**src/rtl/piso_serializer.sv**
```systemverilog
`default_nettype none
// +--------------------------------------------------------------------------+
// | Module   : piso_serializer                                               |
// | Purpose  : Parallel-in/serial-out transmitter with valid/ready load.     |
// | Revision : 1.0 - initial release                                         |
// +--------------------------------------------------------------------------+
module piso_serializer #(
   parameter int WIDTH     = 4,
   parameter bit MSB_FIRST = 1'b1
) (
   input  logic             Clock,
   input  logic             Reset,
   input  logic [WIDTH-1:0] data_in,
   input  logic             load_valid,
   output logic             load_ready,
   output logic             d_out,
   output logic             d_valid,
   output logic             busy,
   output logic             done
);

   localparam int             CW     = $clog2(WIDTH);
   localparam logic [CW-1:0]  C_LAST = CW'(WIDTH - 1);

   typedef enum logic [0:0] {
      S_IDLE  = 1'b0,
      S_SHIFT = 1'b1
   } state_t;

   state_t           state_q, state_d;
   logic [WIDTH-1:0] shreg_q, shreg_d;
   logic [CW-1:0]    cnt_q, cnt_d;
   logic             dout_q, dout_d;
   logic             done_q, done_d;
   logic             w_accept;
   logic             w_last;

   assign w_last     = (state_q == S_SHIFT) && (cnt_q == C_LAST);
   assign load_ready = Reset && ((state_q == S_IDLE) || w_last);
   assign w_accept   = load_valid && load_ready;

   always_comb begin
      state_d = state_q;
      shreg_d = shreg_q;
      cnt_d   = cnt_q;
      dout_d  = 1'b0;
      if (w_accept) begin
         // The first bit goes straight into the output flop; the shift
         // register keeps the whole word and is advanced on later bits.
         state_d = S_SHIFT;
         cnt_d   = '0;
         shreg_d = data_in;
         dout_d  = MSB_FIRST ? data_in[WIDTH-1] : data_in[0];
      end else if (state_q == S_SHIFT) begin
         if (w_last) begin
            state_d = S_IDLE;
            cnt_d   = '0;
         end else begin
            cnt_d = cnt_q + 1'b1;
            if (MSB_FIRST) begin
               shreg_d = {shreg_q[WIDTH-2:0], 1'b0};
               dout_d  = shreg_q[WIDTH-2];
            end else begin
               shreg_d = {1'b0, shreg_q[WIDTH-1:1]};
               dout_d  = shreg_q[1];
            end
         end
      end
      done_d = (state_d == S_SHIFT) && (cnt_d == C_LAST);
   end

   always_ff @(posedge Clock) begin
      if (!Reset) begin
         state_q <= S_IDLE;
         shreg_q <= '0;
         cnt_q   <= '0;
         dout_q  <= 1'b0;
         done_q  <= 1'b0;
      end else begin
         state_q <= state_d;
         shreg_q <= shreg_d;
         cnt_q   <= cnt_d;
         dout_q  <= dout_d;
         done_q  <= done_d;
      end
   end

   assign d_out   = dout_q;
   assign d_valid = (state_q == S_SHIFT);
   assign busy    = (state_q == S_SHIFT);
   assign done    = done_q;

endmodule
`default_nettype wire

```
**config.mk**
```make
export PLATFORM = ihp-sg13g2
export DESIGN_NAME = piso_serializer
export DESIGN_NICKNAME = d
export VERILOG_FILES = /design/src/rtl/piso_serializer.sv
export SDC_FILE = /design/constraint.sdc
export NUM_CORES = 1
export LEC_CHECK = 0
export BUFFER_PORTS_ARGS = -buffer_cell sg13g2_buf_2
export CAP_MARGIN = 20
export CORE_AREA = 25 25 88 91
export DETAILED_ROUTE_END_ITERATION = 10
export DIE_AREA = 0 0 113 116
export PLACE_DENSITY = 0.33
export SETUP_SLACK_MARGIN = 0.15
export SLEW_MARGIN = 20
export SYNTH_ARGS = -nofsm -noshare
export SYNTH_HDL_FRONTEND = slang
export SYNTH_SLANG_ARGS = --single-unit
```
**constraint.sdc**
```tcl
create_clock -name Clock -period 0.8 [get_ports Clock]
set_input_delay 0.08 -clock Clock [delete_from_list [all_inputs] [get_ports Clock]]
set_output_delay 0.08 -clock Clock [all_outputs]
set_load 0.03 [all_outputs]
```
==> qor.txt, run 1 <==
OUTCOME
----------------------------------------------------------------------------------------------------
Status                                                                                  finished clean

ROUTING
----------------------------------------------------------------------------------------------------
Detailed-route via count                                                                         322
Initial drt markers                                                                               22
Metal3 wire length                                                                            712 µm
Post-route antenna net violation count                                                             0
Total wirelength of the detailed-routed design                                               1448 µm
Vias per inst                                                                                  5.031
Detailed-router iteration count before antenna repair                                              2
Total Metal4 wirelength after detailed routing                                                  0 µm
Per-cell routed wire length                                                                 22.63 µm
Metal2 wire length                                                                            736 µm
Drt drc                                                                                            0

GLOBAL ROUTE
----------------------------------------------------------------------------------------------------
Number of antenna violations at the first check in global routing                                  0
GRT Util Overall                                                                              1.652%
First-pass GRT wire length                                                                   2181 µm
Vias in the first global route                                                                   358
Global-route Metal2 utilization                                                               3.446%
Metal3 usage                                                                                  3.163%
Maximum number of pins on one net before global-route repair                                       8
Metal4 global-route usage                                                                         0%
Peak-usage layer in the global routing report                                                 Metal2
GRT Residual Overflow                                                                              0

SETUP PATH
----------------------------------------------------------------------------------------------------
Beginning of the critical path                                                          cnt_q[0]$_SDFF_PN0_
Reg-to-reg setup timing slack                                                                0.10 ns
Critical path class                                                                       reg -> reg
Endpoint of the worst-slack reg-to-reg timing path                                      shreg_q[2]$_SDFFE_PN0P_
Reg-to-reg critical path startpoint                                                     cnt_q[0]$_SDFF_PN0_
Type of element launching the critical path                                                     flop
Type of destination of the critical path                                                        flop
Capturing element of the worst setup path                                               shreg_q[2]$_SDFFE_PN0P_
WP data required                                                                             0.81 ns
Arr. time, crit path                                                                         0.71 ns
Highest net fanout along the worst path                                                            5
R2R cell count                                                                                     4

DIE
----------------------------------------------------------------------------------------------------
Floorplan row count                                                                               17
Initial core utilization                                                                      17.24%
Width of the die                                                                              113 µm
I/O pin cnt                                                                                       12
Number of tapcells                                                                                 0
Core region area                                                                        0.004010 mm²
Full die area                                                                            0.01311 mm²
Die height                                                                                    116 µm

LOGIC SYNTHESIS
----------------------------------------------------------------------------------------------------
Fraction of synthesized cell area taken by the top area cell type                             56.69%
Number of unique standard cell types used by synthesis                                            19
Area contributors post-synth                                                            dfrbpq_1, a21oi_1, a221oi_1, and2_1, nand2_2
Register area share after synthesis                                                           56.69%
Count leader, synth                                                                         dfrbpq_1
Cell taking the most area after synthesis                                                   dfrbpq_1
Most common library cells after synthesis                                               dfrbpq_1, a21oi_1, and2_1
Gate count of the mapped netlist                                                                  38
Flip-flop and latch count after synthesis                                                          8
Main flop type after synthesis                                                              dfrbpq_1
Mapped Area                                                                                691.3 µm²
Mean Syn Cell Area                                                                         18.19 µm²
Count of synthesis-stage warnings from yosys                                                       1

FINISH
----------------------------------------------------------------------------------------------------
Number of nets in the layout                                                                      72
Growth of design area from synthesis to finish                                                46.98%
Layout fillers                                                                                   290
Seq. cell area                                                                             397.4 µm²
Diode count                                                                                        0
Layout cell share with drive strength beyond 1                                                35.94%
Area of the multi-input gates                                                              274.0 µm²

MIN PATH
----------------------------------------------------------------------------------------------------
Count of cells along the worst hold path                                                           2
Hold Crit Class                                                                            in -> reg

JOB
----------------------------------------------------------------------------------------------------
Number of violations of the max-capacitance limit                                                  0

STA
----------------------------------------------------------------------------------------------------
Achievable clock frequency                                                                  1429 MHz
Slew at the pin closest to its max-slew limit                                              0.1339 ns
Pins over their fanout limit                                                                       0
Final Hold Fails                                                                                   0
Setup skew after layout                                                                  0.003075 ns
Worst slew slack as a fraction of its limit                                                   94.66%
Period minus WS final                                                                      0.6997 ns
Unrepaired setup endpoints after global routing                                                 true
Final setup violation count                                                                        0
Setup TNS                                                                                       0 ns
Max Transition Viols Final                                                                         0
Post-route fraction of the period consumed by the critical path                               87.46%

POWER
----------------------------------------------------------------------------------------------------
Largest vdd supply drop                                                                   0.003438 V
Power Density                                                                           859.3 mW/mm²
Total Power Consumption                                                                    0.8731 mW
Static Leak                                                                                 190.7 nW

CTS
----------------------------------------------------------------------------------------------------
Clock tree sinks                                                                                   8
Clk buf depth                                                                                      2
Total clock buffers created by CTS                                                                 3
Clock latency of the later-clocked register in the worst-skew pair                           0.15 ns
Clock-pin slew reported for the worst setup and hold paths after clock tree synthesis        0.05 ns
CTS tree                                                                                        done
Quantity of hold-fixing buffers added after cts                                                    0
Level count of the clock H-tree                                                                    1
Cell at the root of the clock tree                                                             buf_2

PLACE
----------------------------------------------------------------------------------------------------
Dpl hpwl                                                                                     1119 µm
Number of port buffers                                                                            11
Final weighted congestion of routability-driven global placement                              0.4838

==> per-stage QoR <==
stage | util [%] | hold WS (ns) | cell area [µm²] | setup WS, ns | cells
2_1_floorplan | - | 0.1755 | 747.5 | 0.1276 | 45
3_3_place_gp | 21.13 | 0.2739 | 847.3 | 0.1022 | 56
3_5_place_dp | 21.13 | 0.2722 | 847.3 | 0.1351 | 56
4_1_cts | 24.80 | 0.09684 | 994.3 | 0.08723 | 64
5_1_grt | 25.34 | 0.09212 | 1016 | 0.05748 | 64
6_report | 25.34 | 0.1080 | 1016 | 0.1003 | 64
==> layer usage <==
| layer | part of all wire (%) | vias to the layer above |
|---|---|---|
| Metal1 | - | 184 |
| Metal2 | 51 | 138 |
| Metal3 | 49 | 0 |
| Metal4 | 0 | 0 |
| Metal5 | 0 | - |
==> cell families after synthesis <==
family,after synthesis,synth area share (%)
buffers and inverters,3,2.625
AOI/OAI and AO/OA,10,15.49
other,1,1.050
DFF,8,56.69
muxes,1,2.625
and+or+nand+nor,15,21.52
==> layout make-up <==
class / count / area share, %
multi-input cells: 26 / 26.96
tie cells: 8 / 5.714
flip-flops and latches: 8 / 39.11
clock buffers: 4 / 3.393
inverters: 2 / 1.071
repair buffers: 16 / 23.75
==> repair_timing <==
action	CTS	global route
cloned	0	0
pin swaps	4	1
resized for setup	9	1
setup buffers	4	0
endpoints found under the setup margin	6	7
==> placed cells by master (no fill, tap or decap) <==
master    instances
a21oi_1           6
a21oi_2           1
a221oi_1          2
and2_1            3
and3_1            1
buf_1             4
buf_16            2
buf_2            12
buf_8             2
dfrbpq_1          5
dfrbpq_2          3
inv_1             2
mux2_1            1
nand2_2           2
nand2b_1          1
nand3_1           1
nand3b_1          1
nand4_1           1
nor2_1            2
nor2b_1           2
nor2b_2           1
o21ai_1           1
tiehi             8
==> worst min path at each step <==
stage,slack [ns],from,endpoint
6_report,0.11,Reset,done$_SDFF_PN0_
5_1_grt,0.09,Reset,done$_SDFF_PN0_
4_1_cts,0.1,Reset,done$_SDFF_PN0_
3_5_place_dp,0.27,Reset,done$_SDFF_PN0_
3_3_place_gp,0.27,Reset,done$_SDFF_PN0_
2_1_floorplan,0.18,Reset,done$_SDFF_PN0_
==> power by group <==
part	switching [mW]	total, mW	internal [mW]
clock network	0.0880	0.176	0.0881
logic	0.0536	0.121	0.0674
registers	0.00976	0.576	0.566
total	0.151	0.873	0.722
==> registers in the layout, indices dropped and copies added, names as in the netlist <==
name,count
done,1
shreg_q,3
d_out,1
cnt_q,2
busy,1
==> worst max-delay path: stages (launching register included) <==
cell      delay, ns
dfrbpq_2       0.19
nand2_2        0.05
buf_2          0.10
nand2_2        0.07
a221oi_1       0.15
(Power assumes the default switching activity.)
==> inputs of run 2 (changes only) <==
--- a/config.mk
+++ b/config.mk
@@ -8,9 +8,9 @@
 export BUFFER_PORTS_ARGS = -buffer_cell sg13g2_buf_2
 export CAP_MARGIN = 20
 export CORE_AREA = 25 25 88 91
+export CTS_BUF_LIST = sg13g2_buf_2 sg13g2_buf_4 sg13g2_buf_8
 export DETAILED_ROUTE_END_ITERATION = 10
 export DIE_AREA = 0 0 113 116
-export PLACE_DENSITY = 0.33
 export SETUP_SLACK_MARGIN = 0.15
 export SLEW_MARGIN = 20
 export SYNTH_ARGS = -nofsm -noshare
==> run 2 against run 1 <==
Non-clock buffer count up 5. Register-to-register slack about the same. Cell count rose by 7.8%. Via count grew 7.8%. Worst setup slack worse by 0.013 ns. Die area did not move. Sequential share of layout area grew 0.78 points. Critical path depth shrank 1. Count of clock-buffer cells in the layout did not move. Critical endpoint is now load_ready. Largest cell class unchanged. Largest power group unchanged. Highest routed layer is now Metal4.
==> qor.txt, run 2 (synthesized netlist as in run 1, its figures left out) <==
POWER
----------------------------------------------------------------------------------------------------
Part of the total power dissipated in combinational logic                                      12.2%   -1.7 points
Net Sw Frac                                                                                   17.82%   +0.49 points
Clock share of power                                                                           22.2%   +2.0 points
P_sw                                                                                       0.1558 mW   +3.0%
Static Leak                                                                                 191.6 nW   +0.46%
Register share of total power                                                                  65.6%   -0.4 points
Internal Dissipation                                                                       0.7181 mW   -0.48%
Total Power Consumption                                                                    0.8741 mW   +0.11%
Power Density                                                                           877.5 mW/mm²   +2.1%
Largest vdd supply drop                                                                   0.004766 V   +39%

STA
----------------------------------------------------------------------------------------------------
Post-route fraction of the period consumed by the critical path                               89.12%   +1.7 points
Slew at the pin closest to its max-slew limit                                              0.1176 ns   -0.01634 ns
Worst slew slack as a fraction of its limit                                                   95.31%   +0.65 points
Unrepaired setup endpoints after global routing                                                 true
Final Hold Fails                                                                                   0   unchanged
Setup skew after layout                                                                  0.002340 ns   -0.0007344 ns
Achievable clock frequency                                                                  1403 MHz   -1.9%
Max Transition Viols Final                                                                         0   unchanged
Period minus WS final                                                                      0.7130 ns   +0.01330 ns
Pins over their fanout limit                                                                       0   unchanged
Setup TNS                                                                                       0 ns   unchanged
Final setup violation count                                                                        0   unchanged

GLOBAL ROUTE
----------------------------------------------------------------------------------------------------
Vias in the first global route                                                                   350   -2.2%
Metal3 usage                                                                                  2.856%   -0.31 points
GRT Residual Overflow                                                                              0   unchanged
Maximum number of pins on one net before global-route repair                                       7   -1
GRT Util Overall                                                                              1.644%   -0.0078 points
First-pass GRT wire length                                                                   2174 µm   -0.32%
Number of antenna violations at the first check in global routing                                  0   unchanged
Global-route Metal2 utilization                                                               3.797%   +0.35 points
Metal4 global-route usage                                                                         0%   unchanged
Peak-usage layer in the global routing report                                                 Metal2

ROUTING
----------------------------------------------------------------------------------------------------
Detailed-route via count                                                                         347   +7.8%
Total wirelength of the detailed-routed design                                               1388 µm   -4.1%
Per-cell routed wire length                                                                 20.12 µm   -11%
Post-route antenna net violation count                                                             0   unchanged
Initial drt markers                                                                               32   +45%
Drt drc                                                                                            0   unchanged
Detailed-router iteration count before antenna repair                                              4   +2
Vias per inst                                                                                  5.029   about the same

SETUP PATH
----------------------------------------------------------------------------------------------------
Slowest stage cell, crit path                                                               dfrbpq_2
Delay of the slowest critical-path stage                                                     0.21 ns   +0.02 ns
Reg-to-reg setup timing slack                                                                0.09 ns   about the same
Arr. time, crit path                                                                         0.63 ns   -0.08 ns
Beginning of the critical path                                                          busy$_SDFF_PN0_
Critical path class                                                                       reg -> out
Highest net fanout along the worst path                                                            4   -1
WP data required                                                                             0.72 ns   -0.09 ns
Reg-to-reg critical path startpoint                                                     busy$_SDFF_PN0_
Critical path, cell by cell                                                             buf_8 > a21oi_2 > buf_8
Worst path top cell family by delay                                                       flip-flops
Type of destination of the critical path                                                  output pin
Type of element launching the critical path                                                     flop
Number of buffer and inverter instances along the worst setup path                                 2   +1
Most used cell along the critical path                                                         buf_8

DIE
----------------------------------------------------------------------------------------------------
Initial core utilization                                                                      17.24%   unchanged
I/O pin cnt                                                                                       12   unchanged
Core region area                                                                        0.004010 mm²   unchanged
Number of tapcells                                                                                 0   unchanged
Floorplan row count                                                                               17   unchanged
Die height                                                                                    116 µm   unchanged
Width of the die                                                                              113 µm   unchanged
Full die area                                                                            0.01311 mm²   unchanged

FINISH
----------------------------------------------------------------------------------------------------
Layout fillers                                                                                   293   +1.0%
Most common cell after layout, fill and taps aside                                             buf_2
Diode count                                                                                        0   unchanged
Layout cell share with drive strength beyond 1                                                36.23%   +0.29 points
Largest registers in the final layout                                                   shreg_q: 3 flops, cnt_q: 2 flops
Growth of design area from synthesis to finish                                                44.09%
Max FFs per register                                                                               3   unchanged
Number of nets in the layout                                                                      77   +6.9%
Most frequent cells in the layout                                                       buf_2, tiehi, buf_1
Number of standard cells in the layout, taps in and fillers out                                   69   +7.8%
Most flop-heavy register                                                                     shreg_q

CTS
----------------------------------------------------------------------------------------------------
Clock-pin slew reported for the worst setup and hold paths after clock tree synthesis        0.05 ns   about the same
Clk buf depth                                                                                      2   unchanged
Cell at the root of the clock tree                                                             buf_2
Clock tree sinks                                                                                   8   unchanged
Clock latency of the later-clocked register in the worst-skew pair                           0.16 ns   about the same
CTS tree                                                                                        done
Total clock buffers created by CTS                                                                 3   unchanged
Level count of the clock H-tree                                                                    1   unchanged

PLACE
----------------------------------------------------------------------------------------------------
Number of port buffers                                                                            11   unchanged
Cells after DPL                                                                                   57   +1.8%
Dpl hpwl                                                                                     1087 µm   -2.9%
Final weighted congestion of routability-driven global placement                              0.5037   +4.1%

JOB
----------------------------------------------------------------------------------------------------
Number of violations of the max-capacitance limit                                                  0   unchanged

MIN PATH
----------------------------------------------------------------------------------------------------
Hold wc startpoint                                                                             Reset
Hold Crit Class                                                                            in -> reg

OUTCOME
----------------------------------------------------------------------------------------------------
Status                                                                                  finished clean

run 2: final cells by class:
cell class                      count  area (µm²)  share of cell area, %
Clock buffer                        4       36.29                  3.643
Inverter                            2       10.89                  1.093
Multi-Input combinational cell     26       277.6                  27.87
Sequential cell                     8       397.4                  39.89
Tie cell                            8       58.06                  5.829
Timing Repair Buffer               21       215.9                  21.68
run 2: worst paths after layout:
check	end	cells after the start
setup / recovery	load_ready	3
hold / removal	done$_SDFF_PN0_	2
setup reg to reg	shreg_q[0]$_SDFFE_PN0P_	5
hold reg to reg	d_out$_SDFF_PN0_	2
run 2: power groups by stage:
stage                     Sequential (mW)  Combinational, mW  Clock, mW
after floorplan                     0.590             0.0426          0
after global placement              0.584             0.0806          0
after detailed placement            0.585             0.0815          0
after CTS                           0.573              0.107      0.207
after global routing                0.574              0.118      0.224
final                               0.573              0.107      0.194
run 2: per-stage QoR:
step | util, % | hold slack [ns] | setup WS, ns | cell area [µm²]
floorplan | - | 0.1755 | 0.1276 | 747.5
global placement | 21.31 | 0.2655 | 0.1831 | 854.6
detailed placement | 21.31 | 0.2694 | 0.1599 | 854.6
CTS | 24.71 | 0.09393 | 0.07597 | 990.7
global route | 24.84 | 0.09116 | 0.03745 | 996.1
finish | 24.84 | 0.09979 | 0.08700 | 996.1
run 2: timing repair:
action | CTS | global route
hold buffers | 0 | 0
resized for setup | 6 | 2
setup buffers | 8 | 0
hold endpoints to repair | 0 | 0
pin swaps | 1 | 3
setup endpoints to repair | 4 | 11
run 2: worst register-to-register path: stages (launching register included):
cell      delay [ns]
dfrbpq_2        0.21
buf_8           0.08
a21oi_2         0.09
buf_1           0.09
buf_1           0.06
and2_1          0.08
run 2: layer usage:
layer   part of all wire, %  wire, µm
Metal2                   44       615
Metal3                   51       710
Metal4                  4.5        62
Metal5                    0         0
